===== src/rtl/mdu_pkg.sv =====
// Shared definitions for the iterative multiply/divide unit: op encodings,
// controller states and iteration count.
package mdu_pkg;

   localparam logic [1:0] MDU_MULT  = 2'b00;
   localparam logic [1:0] MDU_MULTU = 2'b01;
   localparam logic [1:0] MDU_DIV   = 2'b10;
   localparam logic [1:0] MDU_DIVU  = 2'b11;

   localparam int MDU_ITERS = 32;
   localparam int MDU_CNT_W = $clog2(MDU_ITERS) + 1;

   typedef enum logic [1:0] {
      ST_IDLE = 2'd0,
      ST_RUN  = 2'd1,
      ST_FIX  = 2'd2
   } mdu_state_e;

endpackage


===== src/rtl/mdu_abs_neg.sv =====
// Conditional two's-complement negate: magnitude extraction on operands and
// sign restoration on results share this block.
module mdu_abs_neg #(
   parameter int W = 32
) (
   input  logic [W-1:0] val_i,
   input  logic         neg_i,
   output logic [W-1:0] res_o
);

   assign res_o = neg_i ? ('0 - val_i) : val_i;

endmodule


===== src/rtl/mult_div_unit.sv =====
// Iterative 32-bit MULT/MULTU/DIV/DIVU with architectural HI/LO.
// Fixed 34-cycle latency: 32 shift-add / restoring-divide steps plus sign fix.
module mult_div_unit
   import mdu_pkg::*;
#(
   parameter int WIDTH = 32
) (
   input  logic             clk_i,
   input  logic             reset_i,
   input  logic             start_i,
   input  logic [1:0]       op_i,
   input  logic [WIDTH-1:0] a_i,
   input  logic [WIDTH-1:0] b_i,
   input  logic             flush_i,
   input  logic             hi_we_i,
   input  logic             lo_we_i,
   input  logic [WIDTH-1:0] wdata_i,
   output logic [WIDTH-1:0] hi_o,
   output logic [WIDTH-1:0] lo_o,
   output logic             busy_o,
   output logic             done_o
);

   mdu_state_e             state_q;
   logic [MDU_CNT_W-1:0]   cnt_q;
   logic [WIDTH-1:0]       hi_q, lo_q;
   logic                   done_q;

   logic                   is_div_q, qsign_q, rsign_q;
   logic [WIDTH-1:0]       opnd_q;
   logic [2*WIDTH-1:0]     acc_q, acc_d;

   logic                   in_signed, in_div, launch;
   logic [WIDTH-1:0]       abs_a, abs_b;
   logic [2*WIDTH-1:0]     prod_fix;
   logic [WIDTH-1:0]       quo_fix, rem_fix;

   logic [WIDTH:0]         mul_sum, div_shift;
   logic [WIDTH-1:0]       div_diff;
   logic                   div_ok;

   assign in_signed = (op_i == MDU_MULT) || (op_i == MDU_DIV);
   assign in_div    = (op_i == MDU_DIV)  || (op_i == MDU_DIVU);
   assign launch    = (state_q == ST_IDLE) && start_i && !flush_i;

   mdu_abs_neg #(.W(WIDTH)) u_abs_a (
      .val_i(a_i), .neg_i(in_signed && a_i[WIDTH-1]), .res_o(abs_a));
   mdu_abs_neg #(.W(WIDTH)) u_abs_b (
      .val_i(b_i), .neg_i(in_signed && b_i[WIDTH-1]), .res_o(abs_b));

   mdu_abs_neg #(.W(2*WIDTH)) u_fix_prod (
      .val_i(acc_q), .neg_i(qsign_q), .res_o(prod_fix));
   mdu_abs_neg #(.W(WIDTH)) u_fix_quo (
      .val_i(acc_q[WIDTH-1:0]), .neg_i(qsign_q), .res_o(quo_fix));
   mdu_abs_neg #(.W(WIDTH)) u_fix_rem (
      .val_i(acc_q[2*WIDTH-1:WIDTH]), .neg_i(rsign_q), .res_o(rem_fix));

   // acc holds {partial product, multiplier} for multiply and {remainder, quotient} for divide.
   always_comb begin
      mul_sum   = {1'b0, acc_q[2*WIDTH-1:WIDTH]} + {1'b0, (acc_q[0] ? opnd_q : '0)};
      div_shift = {acc_q[2*WIDTH-1:WIDTH], acc_q[WIDTH-1]};
      div_ok    = (div_shift >= {1'b0, opnd_q});
      div_diff  = div_shift[WIDTH-1:0] - opnd_q;
      acc_d     = {mul_sum, acc_q[WIDTH-1:1]};
      if (is_div_q) begin
         acc_d = div_ok ? {div_diff, acc_q[WIDTH-2:0], 1'b1}
                        : {div_shift[WIDTH-1:0], acc_q[WIDTH-2:0], 1'b0};
      end
   end

   // Datapath registers carry no reset; they are always reloaded on launch.
   always_ff @(posedge clk_i) begin
      if (launch) begin
         is_div_q <= in_div;
         opnd_q   <= in_div ? abs_b : abs_a;
         acc_q    <= {{WIDTH{1'b0}}, (in_div ? abs_a : abs_b)};
         // A zero divisor keeps the all-ones quotient uncorrected.
         qsign_q  <= in_signed && (a_i[WIDTH-1] ^ b_i[WIDTH-1]) && !(in_div && (b_i == '0));
         rsign_q  <= in_signed && a_i[WIDTH-1];
      end else if (state_q == ST_RUN) begin
         acc_q    <= acc_d;
      end
   end

   always_ff @(posedge clk_i) begin
      if (reset_i) begin
         state_q <= ST_IDLE;
         cnt_q   <= '0;
         hi_q    <= '0;
         lo_q    <= '0;
         done_q  <= 1'b0;
      end else begin
         done_q <= 1'b0;
         case (state_q)
            ST_IDLE: begin
               if (launch) begin
                  cnt_q   <= '0;
                  state_q <= ST_RUN;
               end else if (!start_i) begin
                  if (hi_we_i) hi_q <= wdata_i;
                  if (lo_we_i) lo_q <= wdata_i;
               end
            end
            ST_RUN: begin
               if (flush_i) begin
                  cnt_q   <= '0;
                  state_q <= ST_IDLE;
               end else begin
                  cnt_q <= cnt_q + 1'b1;
                  if (cnt_q == MDU_CNT_W'(MDU_ITERS - 1)) state_q <= ST_FIX;
               end
            end
            ST_FIX: begin
               cnt_q   <= '0;
               state_q <= ST_IDLE;
               if (!flush_i) begin
                  if (is_div_q) begin
                     hi_q <= rem_fix;
                     lo_q <= quo_fix;
                  end else begin
                     hi_q <= prod_fix[2*WIDTH-1:WIDTH];
                     lo_q <= prod_fix[WIDTH-1:0];
                  end
                  done_q <= 1'b1;
               end
            end
            default: begin
               cnt_q   <= '0;
               state_q <= ST_IDLE;
            end
         endcase
      end
   end

   assign hi_o   = hi_q;
   assign lo_o   = lo_q;
   assign busy_o = (state_q != ST_IDLE);
   assign done_o = done_q;

endmodule


===== config.mk =====
export PLATFORM = ihp-sg13g2
export DESIGN_NAME = mult_div_unit
export DESIGN_NICKNAME = d
export VERILOG_FILES = /design/src/rtl/mdu_pkg.sv /design/src/rtl/mdu_abs_neg.sv /design/src/rtl/mult_div_unit.sv
export SDC_FILE = /design/constraint.sdc
export NUM_CORES = 1
export LEC_CHECK = 0
export ABC_AREA = 1
export BUFFER_PORTS_ARGS = -buffer_cell sg13g2_buf_2
export CELL_PAD_IN_SITES_DETAIL_PLACEMENT = 0
export CELL_PAD_IN_SITES_GLOBAL_PLACEMENT = 1
export CORE_MARGIN = 22
export CORE_UTILIZATION = 49
export DETAILED_ROUTE_END_ITERATION = 8
export PLACE_DENSITY_LB_ADDON = 0.1
export SETUP_SLACK_MARGIN = 0.2
export SLEW_MARGIN = 20
export SYNTH_ARGS = -nofsm -noshare
export SYNTH_HDL_FRONTEND = slang
export SYNTH_SLANG_ARGS = --single-unit

===== constraint.sdc =====
create_clock -name clk_i -period 8.2 [get_ports clk_i]
set_input_delay 0 -clock clk_i [delete_from_list [all_inputs] [get_ports clk_i]]
set_output_delay 0 -clock clk_i [all_outputs]
set_load 0.02 [all_outputs]

### Yosys cells after proc, flatten, opt, wreduce, memory -nomap -nowiden

Index checks and enable logic that the tools add are counted.

| storage, ports and cells | value |
|---|---|
| word-level logic and storage cells | 87 |
| flip-flop bits (word level) | 172 |
| output and inout port bits | 66 |

| operators by class | value |
|---|---|
| add/sub/neg operators | 8 |
| mux-type cells | 32 |
| equal/unequal tests | 12 |
| reduce and logical (&&, ||, !) cells | 21 |
| $lt $le $gt $ge | 1 |
| bitwise operators | 2 |

Operators with widths:

| operator | number |
|---|---|
| $mux 32 | 19 |
| $mux 64 | 3 |
| $pmux 32 s2 | 2 |
| $sub 1x32->32 const A | 4 |
| $sub 1x64->64 const A | 1 |
| $add 32x32->33 | 1 |
| $ge 33x32->1 | 1 |
| $logic_not 32->1 | 1 |
| $sub 32x32->32 | 1 |
| $mux 6 | 2 |
| $ne 2x2->1 const B | 6 |
| $pmux 6 s2 | 1 |
| $reduce_and 5->1 | 2 |
| $logic_and 1x1->1 | 7 |
| $add 6x1->6 const B | 1 |
| $eq 2x2->1 const B | 3 |
| $eq 6x5->1 const B | 1 |
| $mux 2 | 3 |
| $reduce_bool 2->1 | 3 |
| $logic_not 2->1 | 2 |
| $pmux 2 s2 | 1 |
| $ne 3x2->1 const B | 1 |
| $eq 2x1->1 const B | 1 |
| $logic_not 1->1 | 2 |
| 6 further kinds | 7 |

### Longest topological paths before layout

Gate-level depths: netlist of run 1.

| depth | value |
|---|---|
| depth in word-level cells | 6 |
| mapped depth | 42 |
| gate-level depth less buffers | 41 |

### Modules after synthesis

A second synthesis of run 1 with hierarchy kept.

| second synthesis, totals | value |
|---|---|
| cells, all modules | 2716 |
| area, all modules | 31337.3 um^2 |

By module, submodules not included:

| module | cells each | times used | area each (um^2) | seq. area each (um^2) |
|---|---|---|---|---|
| mult_div_unit | 1929 | 1 | 23950.8 | 8426.1 |
| mdu_abs_neg (u_abs_a ...) | 126 | 4 | 1173.9 | 0.0 |
| mdu_abs_neg (u_fix_prod) | 283 | 1 | 2690.8 | 0.0 |

### Least setup slack after synthesis of run 1

No wires, ideal clock.

| timing path | value |
|---|---|
| kind | register to register |
| start point | register acc_q[0] |
| end point | register hi_q[29], in the netlist hi_o[29] |
| library setup time | 122 ps |
| setup slack | 4751 ps |
| buffers on the path | 1 |
| data arrival time | 3327 ps |
| stages on the path, launching flop included | 39 |
| required time | 8078 ps |
| period minus slack after synthesis | 3449 ps |
| cells stage by stage | dfrbpq_1 > buf_8 > nor2_2 > nand3_1 > nor2_2 > nand2_2 > nor2_2 > nand2_2 > nor3_2 > nand2_2 > nor2_2 > nand2_2 > nor2_2 > nand2_2 > nor2_2 > nand3_1 > nor2_2 > nand3_1 > [3 not listed] > nand2_2 > nor2_2 > nand2_2 > nor2_2 > nand2_2 > inv_4 > nand3_1 > nand2_2 > inv_2 > nor2_2 > a21oi_2 > a21o_1 > inv_2 > o21ai_1 > a21oi_2 > a21oi_1 > nand3b_1 > a21oi_2 |

| between the ends | value |
|---|---|
| longest elaborated chain between the ends | 5 |

RTL lines:

| what | RTL line | source |
|---|---|---|
| start, declared | mult_div_unit.sv:31 | `logic [2*WIDTH-1:0] acc_q, acc_d;` |
| start signal, assigned | mult_div_unit.sv:76 | `acc_q <= {{WIDTH{1'b0}}, (in_div ? abs_a : abs_b)};` |
| $sub 1x64->64 | mdu_abs_neg.sv:11 | `assign res_o = neg_i ? ('0 - val_i) : val_i;` |
| $mux 64 | mdu_abs_neg.sv:11 |  |
| $mux 32 | mult_div_unit.sv:117 | `if (is_div_q) begin` |
| $mux 32 | mult_div_unit.sv:116 | `if (!flush_i) begin` |
| $pmux 32 s2 | mult_div_unit.sv:94 | `case (state_q)` |
| end signal, assigned | mult_div_unit.sv:100 | `if (hi_we_i) hi_q <= wdata_i;` |
| end signal, assigned | mult_div_unit.sv:118 | `hi_q <= rem_fix;` |
| end signal, assigned | mult_div_unit.sv:121 | `hi_q <= prod_fix[2*WIDTH-1:WIDTH];` |
| end, declared | mult_div_unit.sv:26 | `logic [WIDTH-1:0] hi_q, lo_q;` |

Every way passes these cells. The select of a mux whose other input is x is not followed.
A chain may end at the register's enable or synchronous reset.

### Worst setup path after layout of run 1

| timing path | value |
|---|---|
| start point | register acc_q[0] |
| end point | register hi_q[28], in the netlist hi_o[28] |

The elaborated chain is that of the path after synthesis.

==> metrics.yaml, run 1 <==
fp.coreArea_sq_um: 51600
power.internal_mw: 2.32
powerDensity_nw_per_um2: 111
switching_share: 0.332
clk_pin_slew_ps: 30
final_util: 0.608
vias: 16400
synthTopCellsByArea: "dfrbpq_1 (33%), a21oi_1 (13%), o21ai_1 (9.1%)"
synth_largest_area_cell: "dfrbpq_1"
cp.required_ps: 8450
rsz0062_at_grt: "false"
timing.final.crit_share: 0.512
synth_top_area_share: 0.331
slowest_stage: "dfrbpq_1"
violations: "fanout limit"
p_sw_mw: 1.16
tightestPinTransition_ps: 440
critPathMaxFanout: 8
metal4WireLength_microns: 5860
period_minus_slack_ps: 4200
drtIter0Drc: 1159
max_slew_margin: 0.824
fin_cells: 2617
clock_skew_ps: 9.77
hp-start: "b_i[11]"
antenna_found_initial: 0
ys_seq_area_frac: 0.331
wl_per_cell_microns: 29.0
end_kind: "flip-flop"
synth_cells: 2140
firstDrtPassIters: 5
cts.repair.resized: 0
crit_arrival_ps: 4450
yosysUniqueCellTypes: 33
dpl_cell_area_sq_um: 27900
die_area_sq_um: 74000
hold_slack_ps: 9.72
clk_latency_ps: 370
p_clk_frac: 0.257
maxCapViolCount: 0
cts_tree: "done"
ys_seq_elements: 172
crit_top_cell: "nor2_2"
setup_viol: 0
route.detailed.drc: 0
combPwrFrac: 0.320
area_growth_pct: 23.1
r2r_start: "acc_q[0]"
rows: 60
worstSetupStartpointType: "flip-flop"
design_area_sq_um: 31400
clockBufferDepth: 3
slew_violations: 0
synth.yosys.warnings: 1
p_seq_frac: 0.422
hold_viol_final: 0
route.metal3.wl_microns: 30900
leakagePower_nw: 1420
avgSynthCellArea_sq_um: 11.9
yosysMostFrequentCell: "a21oi_1"
dp_hpwl_microns: 61000
grt_max_degree: 17
status: "finished with violations"
worstHoldPathType: "in -> reg"
startpoint: "acc_q[0]"
htree_levels: 5
slowest_delay_ps: 300
ir_drop_mv: 2.64
drt-vias-per-instance: 6.28
root_buffer: "buf_8"
grt_usage: 0.133
synth_common_cells: "a21oi_1 (356), nand2_1 (274), o21ai_1 (256)"
die_h_microns: 272
wl_metal2_microns: 39100
cts_buffers: 49
fmax_mhz: 238
syn_area_sq_um: 25500
antenna_cells: 0
synth_flop_cell: "dfrbpq_1"
grt_overflow: 0
clock-sinks: 172
port_buffers: 169
gp_congestion: 0.542
dp_cells: 2443
ant_nets: 0
die_w_microns: 272
crit_type: "reg -> reg"
final_layout_size_suffix_gt1_frac: 0.0978
layout.nets: 2711
io_pins: 170
start_util: 0.494
grt_pass1_vias: 15500
drv_fanout: 1
wirelength_microns: 75900
tapCellCount: 0
setup_tns_ps: 0
grt_pass1_wl_microns: 112000
## final cells by class
| class | count | area, sq um |
|---|---|---|
| Clock buffer | 49 | 1500 |
| Clock inverter | 12 | 65.3 |
| Fill cell | 2917 | 20200 |
| Inverter | 223 | 1220 |
| Multi-Input combinational cell | 1555 | 14400 |
| Sequential cell | 172 | 8430 |
| Tie cell | 172 | 1250 |
| Timing Repair Buffer | 434 | 4480 |
## registers in the layout, indices dropped and copies added, names as in the netlist, 2 cells and up
signal   cells
acc_q       64
cnt_q        6
hi_o        32
lo_o        32
opnd_q      32
state_q      2
## path summary, 6_finish.rpt
path	slack (ps)	depth (start not counted)	end
min reg2reg	300	2	cnt_q[3]
max reg2reg	4000	35	hi_o[28]
min	10	4	acc_q[11]
max	4000	35	hi_o[28]
## critical path: cells and delay by family (launching register included)
family                 cells  cell delay (ps)
and+or+nand+nor           29             3370
AOI/OAI and AO/OA          5              390
DFF                        1              300
buffers and inverters      1               40
## power by group through the flow
stage                     Sequential, mW  Clock (mW)  Combinational [mW]
after floorplan                     1.37           0               0.833
after global placement              1.48           0                1.02
after detailed placement            1.48           0                1.03
after CTS                           1.47       0.897                1.09
after global routing                1.49       0.935                1.23
final                               1.47       0.896                1.12
## logic make-up after synthesis
family | after synthesis | share of synthesized area
compound gates | 711 | 0.267
buf+inv | 412 | 0.103
simple gates | 752 | 0.246
xor+xnor | 92 | 0.0524
other cells | 1 | 0.000285
flops | 172 | 0.331
## layout by cell type (no fill, tap or decap), types with 48 or more instances in the layout
cell / count
dfrbpq_1: 172
nand2_1: 274
nor3_1: 51
xnor2_1: 68
o21ai_1: 256
dlygate4sd3_1: 113
buf_1: 152
tiehi: 172
a21oi_1: 356
buf_2: 169
nand2b_1: 51
a22oi_1: 48
nand3_1: 127
nor2_1: 143
inv_1: 231
## what timing repair did
| action | 4_1_cts | 5_1_grt |
|---|---|---|
| setup buffers | 0 | 0 |
| hold endpoints to repair | 123 | 1 |
| hold buffers | 112 | 1 |
## per-stage QoR
step | setup WS (ps) | power, mW
floorplan | 4750 | 2.21
global placement | 4230 | 2.49
detailed placement | 4110 | 2.51
CTS | 4090 | 3.46
global route | 3540 | 3.66
finish | 4000 | 3.48
## routing by layer
metal | share of wire | vias to the layer above | GRT usage
Metal1 | - | 8074 | -
Metal2 | 0.52 | 7586 | 0.348
Metal3 | 0.41 | 758 | 0.193
Metal4 | 0.077 | 13 | 0.00943
Metal5 | 0.00063 | - | 0
No activity file was read; power rests on OpenSTA's default activity.
==> run 2, diff against run 1 <==
- ABC_AREA: 1 -> 0
- CORE_UTILIZATION: 49 -> 42
- clock period: 8.2 -> 3.73 ns (I/O delays scaled with it)
==> run 2 against run 1 <==
Compared with the run above: the run still ends with fanout limit unresolved; synthesized cell count up 14%; combinational power increased to 2.7 times the previous value; cell count is 8.9% higher; critical endpoint is now acc_q[62]; highest routed layer unchanged.
==> metrics.yaml, run 2 <==
drtIter0Drc: 1002  # was 1159
cts_tree: "done"  # unchanged
fmax_mhz: 340  # was 238 MHz
layout.nets: 2943  # was 2711
worstSetupStartpointType: "flip-flop"  # unchanged
rr_endpoint: "acc_q[62]"  # was hi_o[28]
htree_levels: 5  # unchanged
slowest_stage: "nand4_1"  # was dfrbpq_1
crit_type: "reg -> reg"  # unchanged
max_slew_margin: 0.768  # was 0.824
slowest_delay_ps: 360  # was 300 ps
wl_metal2_microns: 42100  # was 39100 microns
rsz0062_at_grt: "false"  # unchanged
status: "finished with violations"  # unchanged
whs_endpoint: "acc_q[21]"  # was acc_q[11]
cts.repair.resized: 0  # unchanged
r2r_start: "acc_q[0]"  # unchanged
antenna_found_initial: 0  # unchanged
slew_violations: 0  # unchanged
hold_viol_final: 0  # unchanged
reg2reg_depth: 16  # was 35
grt.busiest_layer: "Metal2"  # unchanged
drt-vias-per-instance: 6.11  # was 6.28
setup_tns_ps: 0  # unchanged
rows: 70  # was 60
mostFrequentLayoutCells: "nand2_1 (351), a21oi_1 (315), nor2_1 (275)"  # was a21oi_1 (356), nand2_1 (274), o21ai_1 (256)
final_layout_size_suffix_gt1_frac: 0.0867  # was 0.0978
port_buffers: 169  # unchanged
clock_skew_ps: 23.1  # was 9.77 ps
clk_pin_slew_ps: 30  # about the same
path_cells: "buf_2 > buf_1 > buf_1 > nand2_1 > xnor2_1 > and2_1 > nor2b_1 > a21o_1 > nand4_1 > a221oi_1 > or3_1 > a21oi_2 > o21ai_1 > nand3b_1 > xor2_1 > a221oi_1"
wl_per_cell_microns: 28.9  # was 29.0 microns
area_growth_pct: 15.7  # was 23.1%
synthTopCellsByArea: "dfrbpq_1 (28%), a21oi_1 (9.6%), nand2_1 (8.6%)"  # was dfrbpq_1 (33%), a21oi_1 (13%), o21ai_1 (9.1%)
hp-start: "a_i[21]"  # was b_i[11]
ir_drop_mv: 4.68  # was 2.64 mV
root_buffer: "buf_8"  # unchanged
grt_use_metal4: 0.000486  # was 0.00943
grt_max_degree: 17  # unchanged
synth.yosys.warnings: 1  # unchanged
synth_cells: 2447  # was 2140
route.detailed.drc: 0  # unchanged
hold_buffers: 82  # was 112
rrSetupSlack_ps: 790  # was 4000 ps
maxCapViolCount: 0  # unchanged
yosysUniqueCellTypes: 37  # was 33
ant_nets: 0  # unchanged
io_pins: 170  # unchanged
post-cts-setup-buffer-count: 0  # unchanged
cp.required_ps: 3980  # was 8450 ps
synth_common_cells: "nand2_1 (351), a21oi_1 (315), nor2_1 (275)"  # was a21oi_1 (356), nand2_1 (274), o21ai_1 (256)
synth_flop_cell: "dfrbpq_1"  # unchanged
period_minus_slack_ps: 2940  # was 4200 ps
violations: "fanout limit"  # unchanged
grt_pass1_vias: 16900  # was 15500
dp_hpwl_microns: 67900  # was 61000 microns
avgSynthCellArea_sq_um: 12.1  # was 11.9 sq um
setup_slack_ps: 788  # was 4000 ps
regMostFlops: "acc_q"  # unchanged
largest_reg_flops: 64  # unchanged
design_area_sq_um: 34400  # was 31400 sq um
crit_family: "simple AND/OR/NAND/NOR gates"  # unchanged
cts_buffers: 49  # unchanged
die_h_microns: 310  # was 272 microns
grt_util_metal3: 0.174  # was 0.193
worstHoldPathType: "in -> reg"  # unchanged
ys_seq_area_frac: 0.284  # was 0.331
tapCellCount: 0  # unchanged
tightestPinTransition_ps: 582  # was 440 ps
dpl_cell_area_sq_um: 31500  # was 27900 sq um
final_common_cell: "nand2_1"  # was a21oi_1
syn_area_sq_um: 29700  # was 25500 sq um
fp.coreArea_sq_um: 70200  # was 51600 sq um
synth_largest_area_cell: "dfrbpq_1"  # unchanged
setup_viol: 0  # unchanged
gp_congestion: 0.541  # was 0.542
die_area_sq_um: 96100  # was 74000 sq um
powerDensity_nw_per_um2: 235  # was 111 nW/um^2
gr-usage-metal2: 0.276  # was 0.348
crit_arrival_ps: 3190  # was 4450 ps
firstDrtPassIters: 5  # unchanged
grt_overflow: 0  # unchanged
clock-sinks: 172  # unchanged
metal4WireLength_microns: 3460  # was 5860 microns
leakagePower_nw: 2380  # was 1420 nW
drv_fanout: 1  # unchanged
synth_top_area_share: 0.284  # was 0.331
yosysMostFrequentCell: "nand2_1"  # was a21oi_1
vias: 17400  # was 16400
end_kind: "flip-flop"  # unchanged
critPathBufInv: 3  # was 1
clockBufferDepth: 3  # unchanged
timing.final.crit_share: 0.789  # was 0.512
critPathMaxFanout: 8  # unchanged
wirelength_microns: 82300  # was 75900 microns
start_util: 0.423  # was 0.494
grt_usage: 0.110  # was 0.133
grt_pass1_wl_microns: 122000  # was 112000 microns
ys_seq_elements: 172  # unchanged
route.metal3.wl_microns: 36700  # was 30900 microns
clk_latency_ps: 390  # was 370 ps
die_w_microns: 310  # was 272 microns
antenna_cells: 0  # unchanged
worstHoldPathCells: 4  # unchanged
dpl_worst_slack_ps: 786  # was 4110 ps
run 2: cell types whose count changed after synthesis, moves of 41 or more:
cell,before,now
a21oi_1,356,315
buf_2,5,47
inv_1,219,72
nand2_1,274,351
nand3_1,127,40
nor2_1,143,275
xnor2_1,68,170
run 2: where the power goes:
group | internal [mW] | switching, mW
combinational | 1.15 | 1.83
sequential | 2.86 | 0.261
clock | 1.28 | 0.684
run 2: area by class of cell:
cell class,count,area (sq um)
Timing Repair Buffer,463,4430
Sequential cell,172,8430
Inverter,72,392
Tie cell,172,1250
Clock inverter,12,65.3
Clock buffer,49,1500
Multi-Input combinational cell,1909,18300
Fill cell,4422,35900
run 2: worst max path at each step:
stage               startpoint   endpoint  slack [ps]  cells past startpoint
detailed placement    acc_q[0]  acc_q[62]         790                     16
finish                acc_q[0]  acc_q[62]         790                     16
floorplan             acc_q[1]   hi_o[25]        1500                     18
CTS                  opnd_q[0]  acc_q[37]         770                     15
global route          acc_q[0]  acc_q[62]         520                     16
global placement      acc_q[0]  acc_q[62]         830                     16
run 2: layer usage:
| metal | vias up | share of wire |
|---|---|---|
| Metal5 | - | 0.0017 |
| Metal4 | 17 | 0.042 |
| Metal3 | 475 | 0.45 |
| Metal2 | 8054 | 0.51 |
| Metal1 | 8848 | - |
run 2: cell families after synthesis:
kind of cell / after synthesis / share of synthesized area
other cells: 1 / 0.000244
mux: 13 / 0.00794
simple gates: 986 / 0.275
compound gates: 684 / 0.222
buf+inv: 365 / 0.0999
xor+xnor: 226 / 0.110
flops: 172 / 0.284
run 2: stage by stage:
step / hold WS (ps) / instances / total power, mW / util
2_1_floorplan: 142 / 2618 / 5.31 / -
3_3_place_gp: 168 / 2706 / 6.00 / 0.448
3_5_place_dp: 178 / 2706 / 6.03 / 0.448
4_1_cts: 0.0758 / 2849 / 8.08 / 0.489
5_1_grt: 6.31 / 2849 / 8.53 / 0.489
6_report: 13.1 / 2849 / 8.07 / 0.489
run 2: worst reg2reg max path: stages, from the launching register on:
cell	delay [ps]
dfrbpq_1	270
buf_2	170
buf_1	170
buf_1	200
nand2_1	120
xnor2_1	120
and2_1	130
nor2b_1	150
a21o_1	150
nand4_1	360
a221oi_1	230
or3_1	170
a21oi_2	90
o21ai_1	130
nand3b_1	120
xor2_1	120
a221oi_1	130
==> run 3, diff against run 2 <==
- clock period: 3.73 -> 2.7 ns (I/O delays scaled with it)
==> run 3 against run 2 <==
Compared with the run above: the run still ends with fanout limit unresolved; non-clock buffer count increased by 103; power increased by 41%; via count increased by 1.8%; setup slack got worse by 490 ps; clock power increased by 38%; first-iteration DRC count decreased by 0.70%.
==> metrics.yaml, run 3 (synthesis results as in run 2) <==
status: "finished with violations"  # unchanged
violations: "fanout limit"  # unchanged
worstHoldPathType: "in -> reg"  # unchanged
r2r_start: "acc_q[0]"  # unchanged
grt_pass1_vias: 17500  # was 16900
layout.nets: 3046  # was 2943
cts_tree: "done"  # unchanged
slowest_stage: "or4_1"  # was nand4_1
clock-sinks: 172  # unchanged
fin_cells: 2952  # was 2849
end_kind: "flip-flop"  # unchanged
htree_levels: 5  # unchanged
die_h_microns: 310  # unchanged
route.detailed.drc: 0  # unchanged
setup_tns_ps: 0  # unchanged
clk_latency_ps: 380  # was 390 ps
grt_pass1_wl_microns: 125000  # was 122000 microns
path_cells: "buf_1 > or4_1 > nor4_2 > nand4_1 > buf_2 > nor4_2 > nand2b_2 > nor2_2 > a21o_2 > and3_2 > nand3_1 > nand2_1 > xnor2_1 > a21oi_1 > a21o_1"  # was buf_2 > buf_1 > buf_1 > nand2_1 > xnor2_1 > and2_1 > nor2b_1 > a21o_1 > nand4_1 > a221oi_1 > or3_1 > a21oi_2 > o21ai_1 > nand3b_1 > xor2_1 > a221oi_1
largest_reg_flops: 64  # unchanged
design_area_sq_um: 35400  # was 34400 sq um
rows: 70  # unchanged
setup_viol: 0  # unchanged
dpl_worst_slack_ps: 92.7  # was 786 ps
regMostFlops: "acc_q"  # unchanged
dpl_cell_area_sq_um: 32000  # was 31500 sq um
crit_top_cell: "nor4_2"
timing.final.crit_share: 0.889  # was 0.789
start_util: 0.423  # unchanged
grt.busiest_layer: "Metal2"  # unchanged
critPathMaxFanout: 8  # unchanged
port_buffers: 169  # unchanged
worstSetupStartpointType: "flip-flop"  # unchanged
wl_per_cell_microns: 28.7  # was 28.9 microns
slowest_delay_ps: 270  # was 360 ps
clk_pin_slew_ps: 30  # about the same
crit_arrival_ps: 2670  # was 3190 ps
setup_slack_ps: 301  # was 788 ps
firstDrtPassIters: 5  # unchanged
grt_overflow: 0  # unchanged
clock_skew_ps: 11.4  # was 23.1 ps
vias: 17700  # was 17400
antenna_cells: 0  # unchanged
ir_drop_mv: 14.3  # was 4.68 mV
final_util: 0.504  # was 0.489
cp.required_ps: 2970  # was 3980 ps
grt_usage: 0.113  # was 0.110
grt_util_metal3: 0.183  # was 0.174
die_area_sq_um: 96100  # unchanged
root_buffer: "buf_8"  # unchanged
antenna_found_initial: 0  # unchanged
leakagePower_nw: 2320  # was 2380 nW
slew_violations: 0  # unchanged
mostFrequentLayoutCells: "nand2_1 (344), a21oi_1 (309), buf_1 (282)"  # was nand2_1 (351), a21oi_1 (315), nor2_1 (275)
gp_congestion: 0.548  # was 0.541
cts_buffers: 49  # unchanged
fp.coreArea_sq_um: 70200  # unchanged
tapCellCount: 0  # unchanged
area_growth_pct: 19.3  # was 15.7%
die_w_microns: 310  # unchanged
wirelength_microns: 84700  # was 82300 microns
max_slew_margin: 0.739  # was 0.768
dp_hpwl_microns: 69800  # was 67900 microns
drv_fanout: 1  # unchanged
tightestPinTransition_ps: 656  # was 582 ps
hold_slack_ps: 29.3  # was 13.1 ps
drt-vias-per-instance: 6.00  # was 6.11
final_layout_size_suffix_gt1_frac: 0.106  # was 0.0867
gr-usage-metal2: 0.273  # was 0.276
seq_area_sq_um: 8450  # was 8430 sq um
startpoint: "acc_q[0]"  # unchanged
fill_cells: 4387  # was 4422
ant_nets: 0  # unchanged
grt_use_metal4: 0.00380  # was 0.000486
grt_max_degree: 17  # unchanged
dp_cells: 2766  # was 2706
power_mw: 11.4  # was 8.07 mW
powerDensity_nw_per_um2: 322  # was 235 nW/um^2
rsz0062_at_grt: "true"  # was false
multi_input_area_sq_um: 18400  # was 18300 sq um
fmax_mhz: 417  # was 340 MHz
period_minus_slack_ps: 2400  # was 2940 ps
hold_viol_final: 0  # unchanged
clockBufferDepth: 3  # unchanged
maxCapViolCount: 0  # unchanged
io_pins: 170  # unchanged
final_common_cell: "nand2_1"  # unchanged
crit_type: "reg -> reg"  # unchanged
drtIter0Drc: 995  # was 1002
hp-start: "a_i[29]"  # was a_i[21]
-- run 3: cell types whose count changed in the layout (fill, tap and decap cells not counted), sizes merged --
cell / previous run / this run
buf: 430 / 533
-- run 3: worst max-delay path, delay by kind of cell, from the launching register on --
family                 cells  cell delay (ps)
AND/OR/NAND/NOR            9             1340
AO/OA/AOI/OAI              3              410
flip-flops                 1              240
buffers and inverters      2              210
XOR/XNOR                   1               90
-- run 3: metal layers --
metal	vias to the layer above	wire length [microns]
Metal1	9070	-
Metal5	-	144
Metal2	8211	43200
Metal4	6	3330
Metal3	427	38000
-- run 3: power breakdown --
| part | switching, mW | internal (mW) |
|---|---|---|
| registers | 0.417 | 3.96 |
| clock network | 0.933 | 1.77 |
| logic | 2.54 | 1.79 |
| total | 3.89 | 7.53 |
-- run 3: final timing paths --
path,cells past startpoint,slack (ps),to
setup / recovery,15,300,hi_o[25]
hold / removal,5,30,opnd_q[29]
setup reg to reg,15,300,hi_o[25]
hold reg to reg,2,290,hi_o[27]
-- run 3: cell type report --
cell class,count,share of cell area
Multi-Input combinational cell,1909,0.520
Inverter,72,0.0112
Timing Repair Buffer,566,0.151
Clock buffer,49,0.0425
Sequential cell,172,0.239
Tie cell,172,0.0352
Clock inverter,12,0.00184
-- run 3: what timing repair did --
item	in CTS	in global routing
resized for setup	3	51
hold endpoints to repair	101	2
pin swaps	1	38
setup buffers	0	43
endpoints found under the setup margin	8	58
hold buffers	80	2
